`src/rtl/uart_word_bridge.sv`:
```
// uart_word_bridge
//   Packs/unpacks NBITS-wide debug words to/from DBIT-wide UART bytes,
//   little-endian (byte 0 first on the wire). RX and TX run independently.
//   Optional build macro: UART_WORD_RX_TIMEOUT_EN adds an inter-byte RX
//   timeout that discards a partial word after TIMEOUT_CYCLES idle cycles.
//
// TX FSM states
//   state   | meaning
//   IDLE    | waiting for tx_start, latches tx_Data
//   SEND    | presents current byte and pulses uart_tx_start
//   WAIT    | waiting for uart_tx_done of the byte in flight
//   DONE    | last byte finished, pulses tx_done
//   REARM   | waits for tx_start to drop before accepting a new word
module uart_word_bridge #(
    parameter int NBITS          = 32,
    parameter int DBIT           = 8,
    parameter int TIMEOUT_CYCLES = 100000
) (
    input  logic             clk,
    input  logic             reset,
    input  logic [DBIT-1:0]  uart_rx_data,
    input  logic             uart_rx_done,
    input  logic             uart_tx_done,
    input  logic [NBITS-1:0] tx_Data,
    input  logic             tx_start,
    output logic [DBIT-1:0]  uart_tx_data,
    output logic             uart_tx_start,
    output logic [NBITS-1:0] rx_Data,
    output logic             rx_done,
    output logic             tx_done
);

    localparam int NB = NBITS / DBIT;
    localparam int CW = (NB > 1) ? $clog2(NB) : 1;
    localparam logic [CW-1:0] LAST_SLOT = CW'(NB - 1);

    localparam logic [2:0] S_IDLE  = 3'd0;
    localparam logic [2:0] S_SEND  = 3'd1;
    localparam logic [2:0] S_WAIT  = 3'd2;
    localparam logic [2:0] S_DONE  = 3'd3;
    localparam logic [2:0] S_REARM = 3'd4;

    // Reject a word width that is not a whole number of bytes, or a zero timeout.
    if ((NBITS % DBIT) != 0 || NB < 1 || TIMEOUT_CYCLES < 1) begin : g_param_check
        $error("uart_word_bridge: NBITS must be a non-zero multiple of DBIT and TIMEOUT_CYCLES >= 1");
    end

    // ------------------------------------------------------------------
    // RX path
    // ------------------------------------------------------------------
    logic [CW-1:0]    rx_cnt;
    logic [CW-1:0]    rx_slot;
    logic [NBITS-1:0] rx_shift;
    logic [NBITS-1:0] rx_word;
    logic             rx_flush;

`ifdef UART_WORD_RX_TIMEOUT_EN
    localparam int TW = $clog2(TIMEOUT_CYCLES + 1);
    logic [TW-1:0] rx_tmr;

    // A partial word whose down-counter has run out is abandoned.
    assign rx_flush = (rx_cnt != '0) && (rx_tmr == '0);

    // Inter-byte timer: reload on every byte, count down while a word is partial.
    always_ff @(posedge clk) begin
        if (!reset) begin
            rx_tmr <= '0;
        end else if (uart_rx_done) begin
            rx_tmr <= TW'(TIMEOUT_CYCLES - 1);
        end else if ((rx_cnt != '0) && (rx_tmr != '0)) begin
            rx_tmr <= rx_tmr - TW'(1);
        end
    end
`else
    assign rx_flush = 1'b0;
`endif

    // A byte arriving together with a timeout starts a fresh word.
    assign rx_slot = rx_flush ? '0 : rx_cnt;

    // Assembly register as it looks once the incoming byte lands in its slot.
    always_comb begin
        rx_word = rx_shift;
        for (int k = 0; k < NB; k++) begin
            if (rx_slot == CW'(k)) begin
                rx_word[k*DBIT +: DBIT] = uart_rx_data;
            end
        end
    end

    // Byte collection; rx_Data only ever shows complete words.
    always_ff @(posedge clk) begin
        if (!reset) begin
            rx_cnt   <= '0;
            rx_shift <= '0;
            rx_Data  <= '0;
            rx_done  <= 1'b0;
        end else begin
            rx_done <= 1'b0;
            if (uart_rx_done) begin
                rx_shift <= rx_word;
                if (rx_slot == LAST_SLOT) begin
                    rx_cnt  <= '0;
                    rx_Data <= rx_word;
                    rx_done <= 1'b1;
                end else begin
                    rx_cnt <= rx_slot + CW'(1);
                end
            end else if (rx_flush) begin
                rx_cnt <= '0;
            end
        end
    end

    // ------------------------------------------------------------------
    // TX path
    // ------------------------------------------------------------------
    logic [2:0]       tx_state;
    logic [CW-1:0]    tx_cnt;
    logic [NBITS-1:0] tx_shift;
    logic [DBIT-1:0]  tx_byte;

    // Byte of the latched word selected by tx_cnt.
    always_comb begin
        tx_byte = '0;
        for (int k = 0; k < NB; k++) begin
            if (tx_cnt == CW'(k)) begin
                tx_byte = tx_shift[k*DBIT +: DBIT];
            end
        end
    end

    // Word transmit sequencer; outputs are registered, uart_tx_data holds between bytes.
    always_ff @(posedge clk) begin
        if (!reset) begin
            tx_state      <= S_IDLE;
            tx_cnt        <= '0;
            tx_shift      <= '0;
            uart_tx_data  <= '0;
            uart_tx_start <= 1'b0;
            tx_done       <= 1'b0;
        end else begin
            uart_tx_start <= 1'b0;
            tx_done       <= 1'b0;
            case (tx_state)
                S_IDLE: begin
                    if (tx_start) begin
                        tx_shift <= tx_Data;
                        tx_cnt   <= '0;
                        tx_state <= S_SEND;
                    end
                end
                S_SEND: begin
                    uart_tx_data  <= tx_byte;
                    uart_tx_start <= 1'b1;
                    tx_state      <= S_WAIT;
                end
                S_WAIT: begin
                    if (uart_tx_done) begin
                        if (tx_cnt == LAST_SLOT) begin
                            tx_state <= S_DONE;
                        end else begin
                            tx_cnt   <= tx_cnt + CW'(1);
                            tx_state <= S_SEND;
                        end
                    end
                end
                S_DONE: begin
                    tx_done  <= 1'b1;
                    tx_state <= S_REARM;
                end
                S_REARM: begin
                    // tx_start is a level that the controller drops only after
                    // seeing tx_done; re-arming early would resend the word.
                    if (!tx_start) begin
                        tx_state <= S_IDLE;
                    end
                end
                default: begin
                    tx_state <= S_IDLE;
                end
            endcase
        end
    end

endmodule

```
`config.mk`:
```
export PLATFORM = ihp-sg13g2
export DESIGN_NAME = uart_word_bridge
export DESIGN_NICKNAME = d
export VERILOG_FILES = /design/src/rtl/uart_word_bridge.sv
export SDC_FILE = /design/constraint.sdc
export NUM_CORES = 1
export LEC_CHECK = 0
export ABC_AREA = 1
export BUFFER_PORTS_ARGS = -buffer_cell sg13g2_buf_2
export CAP_MARGIN = 20
export CELL_PAD_IN_SITES_DETAIL_PLACEMENT = 1
export CELL_PAD_IN_SITES_GLOBAL_PLACEMENT = 1
export CORE_UTILIZATION = 47
export CTS_CLUSTER_DIAMETER = 30
export CTS_CLUSTER_SIZE = 6
export DETAILED_ROUTE_END_ITERATION = 8
export PLACE_DENSITY = 0.9
export SYNTH_ARGS = -nofsm -noshare
export SYNTH_HDL_FRONTEND = slang
export SYNTH_SLANG_ARGS = --single-unit
```
`constraint.sdc`:
```
create_clock -name clk -period 2.1 [get_ports clk]
set_input_delay 0.315 -clock clk [delete_from_list [all_inputs] [get_ports clk]]
set_output_delay 0.315 -clock clk [all_outputs]
set_load 0.005 [all_outputs]
```
==> impl_metrics.tcl, run 1 <==
set metrics [dict create \
    ys_warn_count 1 \
    netlist_top_cells_count "126 x o21ai_1, 106 x dfrbpq_1, 93 x inv_1, 87 x a21oi_1, 70 x nand2_1" \
    drive_above_1_share_pct 14.6 \
    ant_nets 0 \
    antenna_found_initial 0 \
    p_int_uw 3620 \
    synth_top_area_cell "dfrbpq_1" \
    clkTransAtPathRegs_ns 0.04 \
    vias 4314 \
    power.switching_uw 830 \
    hp-start "uart_rx_data[5]" \
    drv_fanout 1 \
    rsz0062_at_grt "false" \
    die_w_um 172 \
    synth_area_leaders "dfrbpq_1 59%, o21ai_1 13%, a21oi_1 8.9%, nand2_1 5.7%, inv_1 5.7%" \
    fin_setup_tns_ns 0 \
    clockBufferDepth 2 \
    final_cells 790 \
    syn_avg_cell_area_um2 15.7 \
    p_clk_share_pct 24.1 \
    regArea_um2 5190 \
    leakage_uw 0.405 \
    relSlewSlack_pct 85.2 \
    r2r-start "rx_cnt[0]" \
    n_fill_cell 1311 \
    pwr-share-comb_pct 9.4 \
    yosysSeqAreaShare_pct 58.6 \
    cp_data_required_time_ns 2.31 \
    core-area_um2 18100 \
    setup_viol 0 \
    grt_overflow 0 \
    port_buffers 87 \
    slew_viol_final 0 \
    r2r_end "rx_Data[15]" \
    cts.sinks 106 \
    initial_core_util_pct 49.0 \
    violations "max-fanout violations" \
    diodes 0 \
    dp_hpwl_um 15400 \
    dp_cells 767 \
    cts_setup_buffers 0 \
    clock_latency_ns 0.34 \
    htree_levels 4 \
    ys.flop_type "dfrbpq_1" \
    ios 88 \
    endpoint_kind "flop" \
    worstMarginPinSlew_ns 0.370 \
    worst-r2r-setup-slack_ns 0.85 \
    cts_tree "done" \
    drc 0 \
    cts_resized 0 \
    fin_crit_ns 1.25 \
    outcome "finished with violations" \
    grt_pass1_wl_um 30900 \
    place_congestion 0.483 \
    ys_seq_elements 106 \
    switching_share_pct 18.6 \
    ir_drop_mv 9.07 \
    hp-class "in2reg" \
    area_growth_pct 22.6 \
    fp.dieArea_um2 29700 \
    cp_max_fo 8 \
    grt_start_max_net_pins 17 \
    root_buffer "buf_4" \
    nWellTaps 0 \
    multiInputGateArea_um2 2830 \
    reg2regPathDepth 7 \
    pwr_density_cell_nw_per_um2 410 \
    skew_ns 0.00302 \
    die_y_um 172 \
    synth_area_um2 8870 \
    finalCritPeriodShare_pct 59.3 \
    yosysMostFrequentCell "o21ai_1" \
    maxCapViolations 0 \
    ys_types 19 \
    whs_path_depth 3 \
    dr.pass1.iters 4 \
    power_uw 4450 \
    clock.fmax_ghz 0.803 \
    criticalPathCategory "reg2reg" \
    grt_usage_pct 9.14 \
    hold_end "rx_Data[29]" \
    placementRows 35 \
    vias_per_cell 5.46 \
    arrival_ns 1.46 \
    first_iter_violations 262 \
    postSynthCellCount 563 \
    routedWlPerCell_um 24.8 \
    hold_viol 0 \
    critPathLaunchType "flop" \
    holdBufCountCts 0 \
    numCtsBuffers 17 \
    first_global_vias 4602 \
    yosys.area.top_type_share_pct 58.6 \
    routed_wl_um 19600 \
    final_nets 831 \
    power_frac_seq_pct 66.4 \
]
[power groups by stage]
stage	Clock (uW)	Combinational (uW)	Sequential (uW)
final	1070	420	2960
after global routing	1160	480	2970
after CTS	1090	416	2960
after detailed placement	0	408	2990
after global placement	0	383	2980
after floorplan	0	262	2970
[cell usage in the layout (no fill, tap or decap)]
cell and instances:
a21oi_1 87, a22oi_1 1, and3_1 1, buf_1 46, buf_2 87, buf_4 2, buf_8 16, dfrbpq_1 106
inv_1 99, inv_2 1, nand2_1 70, nand2_2 5, nand2b_1 2, nand3_1 4, nor2_1 19, nor2_2 4
nor2b_1 4, nor3_1 4, o21ai_1 126, tiehi 106
[layer usage]
layer	wire length, um	track usage (%)
Metal2	11000	24.4
Metal3	8050	13.2
Metal4	544	0.169
Metal5	7	0
[cell type report]
class	count	area share, %
clock buffers	17	3.61
clock inverters	6	0.301
inverters	94	4.73
multi-input cells	327	26.0
flip-flops and latches	106	47.8
tie cells	106	7.08
repair buffers	134	10.5
[cells by family (layout without fill, tap and decap cells)]
family	after synthesis	in the layout	synth area share (%)
AO/OA/AOI/OAI	214	214	21.9
buffers and inverters	129	251	9.46
AND/OR/NAND/NOR	113	113	9.97
flip-flops	106	106	58.6
other	1	106	0.0819
[worst max-delay path, cell delays in order (launching register included)]
cell and delay, ns:
dfrbpq_1 0.24, nand2_2 0.10, nor2_2 0.13, inv_2 0.06
nand2_1 0.08, buf_1 0.19, buf_1 0.21, o21ai_1 0.11
[per-stage QoR]
step                hold slack [ns]  setup WS [ns]  util, %  area (um2)
floorplan                     0.266           1.02        -        9630
global placement              0.276          0.778     57.7       10400
detailed placement            0.280          0.691     57.7       10400
CTS                           0.128          0.842     60.0       10900
global route                  0.127          0.700     60.0       10900
finish                        0.144          0.855     60.0       10900
[state kept, by name, indices dropped and copies added (netlist names)]
register / count
rx_cnt: 2
rx_Data: 32
tx_cnt: 2
rx_done: 1
uart_tx_data: 8
rx_shift: 24
tx_state: 3
tx_shift: 32
tx_done: 1
uart_tx_start: 1
[worst max-delay path by stage]
stage                         endpoint  cells past startpoint         start
final                      rx_Data[15]                      7     rx_cnt[0]
after CTS                  tx_shift[2]                      7   tx_state[2]
after detailed placement   tx_shift[2]                      8      tx_start
after global routing      rx_shift[12]                      8     rx_cnt[1]
after floorplan            rx_Data[12]                      8  uart_rx_done
after global placement     tx_shift[2]                      8      tx_start
(Power assumes the default switching activity.)
==> run 2: changes to the inputs <==
ABC_AREA = 0   (was 1)
CORE_UTILIZATION = 41   (was 47)
PLACE_DENSITY = 0.81   (was 0.9)
clock period = 1 ns   (was 2.1 ns; I/O delays follow)
==> run 2 against run 1 <==
Against the previous run: global-route usage shrank 1.5 points; synthesized area up 4.2%; the flow still finishes with violations (max-fanout violations); critical path type unchanged; first-iteration DRC count shrank 48%; combinational power rose by 48%; synthesized cell count decreased by 13%; via count fell by 9.6%; flip-flop and latch count unchanged; clock power rose to 3.4 times the previous value; die area grew 15%; utilization down 8.3 points; largest power group unchanged; critical path depth shrank 2.
==> impl_metrics.tcl, run 2 <==
set metrics [dict create \
    postSynthCellCount 490 \
    fin_crit_ns 0.936 \
    core-area_um2 22100 \
    routed_wl_um 18800 \
    placementRows 39 \
    antenna_found_initial 0 \
    cp_max_fo 8 \
    die_w_um 185 \
    outcome "finished with violations" \
    hp-class "in2reg" \
    dr.pass1.iters 4 \
    numCtsBuffers 17 \
    worst-r2r-setup-slack_ns 0.06 \
    r2r-start "tx_state[0]" \
    cpPeakStageDelay_ns 0.22 \
    diodes 0 \
    die_y_um 185 \
    drc 0 \
    fp.dieArea_um2 34300 \
    slew_viol_final 0 \
    ys_seq_elements 106 \
    grt_usage_pct 7.61 \
    drive_above_1_share_pct 19.6 \
    yosysSeqAreaShare_pct 56.2 \
    pwr_density_cell_nw_per_um2 896 \
    cts.sinks 106 \
    whs_path_depth 3 \
    dp_hpwl_um 14800 \
    area_growth_pct 23.7 \
    criticalPathCategory "reg2reg" \
    first_iter_violations 137 \
    yosys.area.top_type_share_pct 56.2 \
    grt_overflow 0 \
    vias 3901 \
    hold_viol 0 \
    grt_start_max_net_pins 17 \
    holdBufCountCts 0 \
    ys.flop_type "dfrbpq_1" \
    grt_pass1_wl_um 29500 \
    dp_cells 701 \
    final_cell_mix "106 x tiehi, 104 x buf_2, 104 x dfrbpq_1" \
    leakage_uw 0.659 \
    root_buffer "buf_8" \
    syn_avg_cell_area_um2 18.8 \
    final_nets 766 \
    clock.fmax_ghz 1.07 \
    drv_fanout 1 \
    reg.largest.list "rx_Data (32), tx_shift (32), rx_shift (24)" \
    ant_nets 0 \
    layout_commonest_cell "tiehi" \
    crit_path_cell_trace "or2_2 > buf_8 > buf_1 > o21ai_1 > a21oi_1" \
    r2r_end "tx_shift[29]" \
    first_global_vias 4352 \
    endpoint_kind "flop" \
    final_cells 725 \
    cts_tree "done" \
    finalCritPeriodShare_pct 93.6 \
    maxCapViolations 0 \
    hp-start "tx_Data[0]" \
    reg2regPathDepth 5 \
    hold_end "tx_shift[0]" \
    synth_area_um2 9230 \
    synth_area_leaders "dfrbpq_1 56%, o21ai_1 8.0%, buf_8 6.9%, a21oi_1 5.9%, nand3_1 5.6%" \
    yosysMostFrequentCell "dfrbpq_1" \
    vias_per_cell 5.38 \
    synth_top_area_cell "dfrbpq_1" \
    critPathLaunchType "flop" \
    netlist_top_cells_count "106 x dfrbpq_1, 81 x o21ai_1, 60 x a21oi_1, 57 x nand3_1, 44 x nand2_1" \
    ir_drop_mv 14.8 \
    worstMarginPinSlew_ns 0.185 \
    violations "max-fanout violations" \
    skew_ns 0.00838 \
    arrival_ns 1.11 \
    routedWlPerCell_um 25.9 \
    place_congestion 0.507 \
    nWellTaps 0 \
    cp_data_required_time_ns 1.17 \
    rsz0062_at_grt "false" \
    cp_slowest_cell "dfrbpq_2" \
    port_buffers 87 \
    initial_core_util_pct 41.8 \
    setup_viol 0 \
    relSlewSlack_pct 92.6 \
    fin_setup_tns_ns 0 \
    ios 88 \
    clockBufferDepth 2 \
    htree_levels 4 \
    ys_types 26 \
    clock_latency_ns 0.30 \
    clkTransAtPathRegs_ns 0.03 \
    ys_warn_count 1 \
]
[run 2: metal layers]
layer	wire length, um	part of all wire, %	global-route usage (%)
Metal5	0	0	0
Metal4	313	1.7	0.157
Metal3	7150	38	10.5
Metal2	11300	60	21.0
[run 2: cell families (layout without fill, tap and decap cells)]
family	after synthesis	in the layout	share of synthesized area (%)
AO/OA/AOI/OAI	145	145	14.4
AND/OR/NAND/NOR	131	131	12.2
flip-flops	106	106	56.2
buffers and inverters	90	220	12.0
multiplexers	17	17	5.07
other	1	106	0.0786
[run 2: report_power, final]
part | total [uW] | switching [uW] | internal, uW
clock | 3630 | 1220 | 2410
combinational | 622 | 354 | 267
sequential | 5980 | 58.4 | 5920
total | 10200 | 1630 | 8600
[run 2: how the worst max path moves through the flow]
| stage | depth (start not counted) | endpoint | startpoint |
|---|---|---|---|
| global placement | 6 | tx_shift[5] | tx_start |
| finish | 5 | tx_shift[29] | tx_state[0] |
| CTS | 5 | tx_shift[13] | tx_state[0] |
| detailed placement | 5 | tx_shift[27] | tx_state[2] |
| global route | 5 | rx_Data[31] | rx_cnt[0] |
| floorplan | 5 | rx_shift[10] | rx_cnt[1] |
[run 2: worst max-delay path, delay by kind of cell, from the launching register on]
| family | cells | cell delay, ns |
|---|---|---|
| compound gates | 2 | 0.22 |
| flops | 1 | 0.22 |
| simple gates | 1 | 0.17 |
| buf+inv | 2 | 0.21 |
[run 2: what timing repair did]
action | 4_1_cts | 5_1_grt
setup endpoints to repair | 14 | 29
setup buffers | 1 | 0
pin swaps | 2 | 1
resized for setup | 2 | 7
[run 2: area by class of cell]
type,count,area [um2]
fillers,1492,10700
flip-flops and latches,106,5200
multi-input cells,293,2930
repair buffers,159,1530
tie cells,106,769
clock buffers,17,749
inverters,38,209
clock inverters,6,32.7
[run 2: through the flow]
step	setup slack, ns	hold slack (ns)	cell area [um2]	utilization [%]	total power, uW
2_1_floorplan	0.176	0.246	10000	-	6490
3_3_place_gp	0.0420	0.272	10600	48.0	6600
3_5_place_dp	-0.0646	0.277	10600	48.0	6630
4_1_cts	0.0192	0.0209	11400	51.6	10300
5_1_grt	0.00323	0.0240	11400	51.7	10600
6_report	0.0638	0.0305	11400	51.7	10200
==> run 3: changes to the inputs <==
ABC_AREA = 1   (was 0)
CORE_UTILIZATION = 40   (was 41)
CTS_CLUSTER_DIAMETER = default   (was 30)
PLACE_DENSITY = 0.82   (was 0.81)
==> run 3 against run 2 <==
Against the previous run: the flow still finishes with violations (max-fanout violations); final cell count increased by 13%; critical endpoint is now rx_Data[10]; sequential power up 4.2%; final area up 2.5%; largest cell class unchanged; first-iteration DRC count is 64% higher; combinational power rose by 66%; worst setup slack got worse by 0.029 ns; maximum frequency down 3.0%; routed wire length up 5.8%; highest routed layer unchanged; utilization grew 1.8 points; global-route usage rose by 0.39 points.
==> impl_metrics.tcl, run 3 (same netlist as run 1, synthesis figures left out) <==
set metrics [dict create \
    cp_slowest_cell "dfrbpq_2" \
    drv_fanout 1 \
    hold_viol 0 \
    setup_viol 0 \
    crit_path_cell_trace "nand2_2 > nor2_2 > inv_2 > nor2_2 > buf_8 > buf_8 > nand2_1 > o21ai_1" \
    layout_commonest_cell "o21ai_1" \
    outcome "finished with violations" \
    diodes 0 \
    worst-r2r-setup-slack_ns 0.03 \
    vias 4340 \
    critPathLaunchType "flop" \
    clockBufferDepth 2 \
    dp_hpwl_um 15700 \
    area_growth_pct 32.1 \
    dp_cells 784 \
    skew_ns 0.00802 \
    busiest_layer "Metal2" \
    cp_max_fo 7 \
    cp.buffers_inverters 3 \
    maxCapViolations 0 \
    first_iter_violations 225 \
    cts_tree "done" \
    final_core_util_pct 53.6 \
    pwr_density_cell_nw_per_um2 930 \
    cts.sinks 106 \
    place_congestion 0.508 \
    grt_overflow 0 \
    relSlewSlack_pct 92.3 \
    finalCritPeriodShare_pct 96.5 \
    placementRows 39 \
    clock.fmax_ghz 1.04 \
    root_buffer "buf_8" \
    numCtsBuffers 17 \
    ios 88 \
    p_clk_share_pct 33.4 \
    grtUsagemetal2_pct 20.7 \
    final_nets 859 \
    path_delay_family "simple AND/OR/NAND/NOR gates" \
    power.switching_uw 1970 \
    criticalPathCategory "reg2reg" \
    ir_drop_mv 11.2 \
    pre_cts_ws_ns -0.0283 \
    final_cell_mix "126 x o21ai_1, 106 x tiehi, 104 x dfrbpq_1" \
    dr.pass1.iters 4 \
    leakage_uw 0.614 \
    pwr-share-comb_pct 9.4 \
    grt_usage_pct 8.00 \
    slew_viol_final 0 \
    routed_wl_um 19900 \
    port_buffers 87 \
    reg.largest.list "rx_Data (32), tx_shift (32), rx_shift (24)" \
    grt_use_metal3_pct 12.2 \
    hp-class "in2reg" \
    routedWlPerCell_um 24.3 \
    fin_ws_ns 0.0349 \
    n_fill_cell 1535 \
    final_cells 818 \
    cp_data_required_time_ns 1.16 \
    switching_share_pct 18.0 \
    clkTransAtPathRegs_ns 0.03 \
    grt_pass1_wl_um 30900 \
    cpPeakStageDelay_ns 0.21 \
    worstMarginPinSlew_ns 0.194 \
    die_y_um 184 \
    initial_core_util_pct 40.5 \
    fin_crit_ns 0.965 \
    clock_latency_ns 0.30 \
    p_int_uw 8930 \
    vias_per_cell 5.31 \
    nWellTaps 0 \
    use_metal4_pct 0.0400 \
    holdBufCountCts 0 \
    violations "max-fanout violations" \
    htree_levels 4 \
    fp.dieArea_um2 33800 \
    grt_start_max_net_pins 17 \
    ant_nets 0 \
    core-area_um2 21900 \
    antenna_found_initial 0 \
    drc 0 \
    power_frac_seq_pct 57.2 \
    first_global_vias 4635 \
    arrival_ns 1.13 \
    endpoint_kind "flop" \
    drive_above_1_share_pct 19.4 \
    die_w_um 184 \
]
run 3: cell count changes in the layout (fill, tap and decap cells not counted), moves of 3 or more:
| cell | previous run | this run |
|---|---|---|
| inv_1 | 43 | 97 |
| nand3_1 | 57 | 4 |
| o21ai_1 | 81 | 126 |
| a21oi_1 | 60 | 86 |
| nand2_1 | 44 | 68 |
| nor2_1 | 2 | 17 |
| mux2_1 | 9 | 0 |
| and2_1 | 8 | 0 |
| mux4_1 | 8 | 0 |
| nand2_2 | 0 | 7 |
| nand2b_1 | 7 | 1 |
| nor2_2 | 1 | 6 |
| nand3b_1 | 3 | 0 |
| nor3_1 | 0 | 3 |
run 3: timing repair:
action	4_1_cts	5_1_grt
setup buffers	3	8
pin swaps	2	7
endpoints found under the setup margin	32	63
resized for setup	7	17
run 3: power groups by stage:
| stage | logic, uW | registers, uW | clock network [uW] |
|---|---|---|---|
| floorplan | 549 | 6230 | 0 |
| global placement | 904 | 6260 | 0 |
| detailed placement | 953 | 6270 | 0 |
| CTS | 977 | 6220 | 3690 |
| global route | 1160 | 6250 | 3850 |
| finish | 1030 | 6230 | 3640 |
run 3: worst paths after layout:
| path | from | end | cells past startpoint |
|---|---|---|---|
| setup / recovery | rx_cnt[0] | rx_Data[10] | 8 |
| hold / removal | uart_rx_data[5] | rx_Data[29] | 3 |
| setup reg to reg | rx_cnt[0] | rx_Data[10] | 8 |
| hold reg to reg | tx_shift[25] | tx_shift[25] | 2 |
run 3: area by class of cell:
type	count	area, um2	area share (%)
Inverter	94	517	4.42
Tie cell	106	769	6.57
Timing Repair Buffer	162	1580	13.5
Clock inverter	6	32.7	0.279
Clock buffer	17	749	6.40
Multi-Input combinational cell	327	2860	24.5
Sequential cell	106	5200	44.4
run 3: worst register-to-register path, stage delays in order, from the launching register on:
cell and delay [ns]:
dfrbpq_2 0.21, nand2_2 0.08, nor2_2 0.11, inv_2 0.06
nor2_2 0.07, buf_8 0.10, buf_8 0.08, nand2_1 0.07
o21ai_1 0.06
run 3: per-layer routing:
| metal | routed length [um] | up-vias |
|---|---|---|
| Metal5 | 0 | - |
| Metal4 | 334 | 0 |
| Metal3 | 8470 | 66 |
| Metal2 | 11100 | 1964 |
| Metal1 | - | 2310 |
run 3: metrics by stage:
| step | hold WS [ns] | setup TNS, ns | cell area (um2) | total power [uW] |
|---|---|---|---|---|
| CTS | 0.0106 | -0.000991 | 11500 | 10900 |
| detailed placement | 0.282 | -0.186 | 10700 | 7220 |
| global route | 0.0143 | -0.00919 | 11700 | 11300 |
| finish | 0.0272 | 0 | 11700 | 10900 |
| floorplan | 0.243 | 0 | 9630 | 6780 |
| global placement | 0.277 | 0 | 10700 | 7160 |
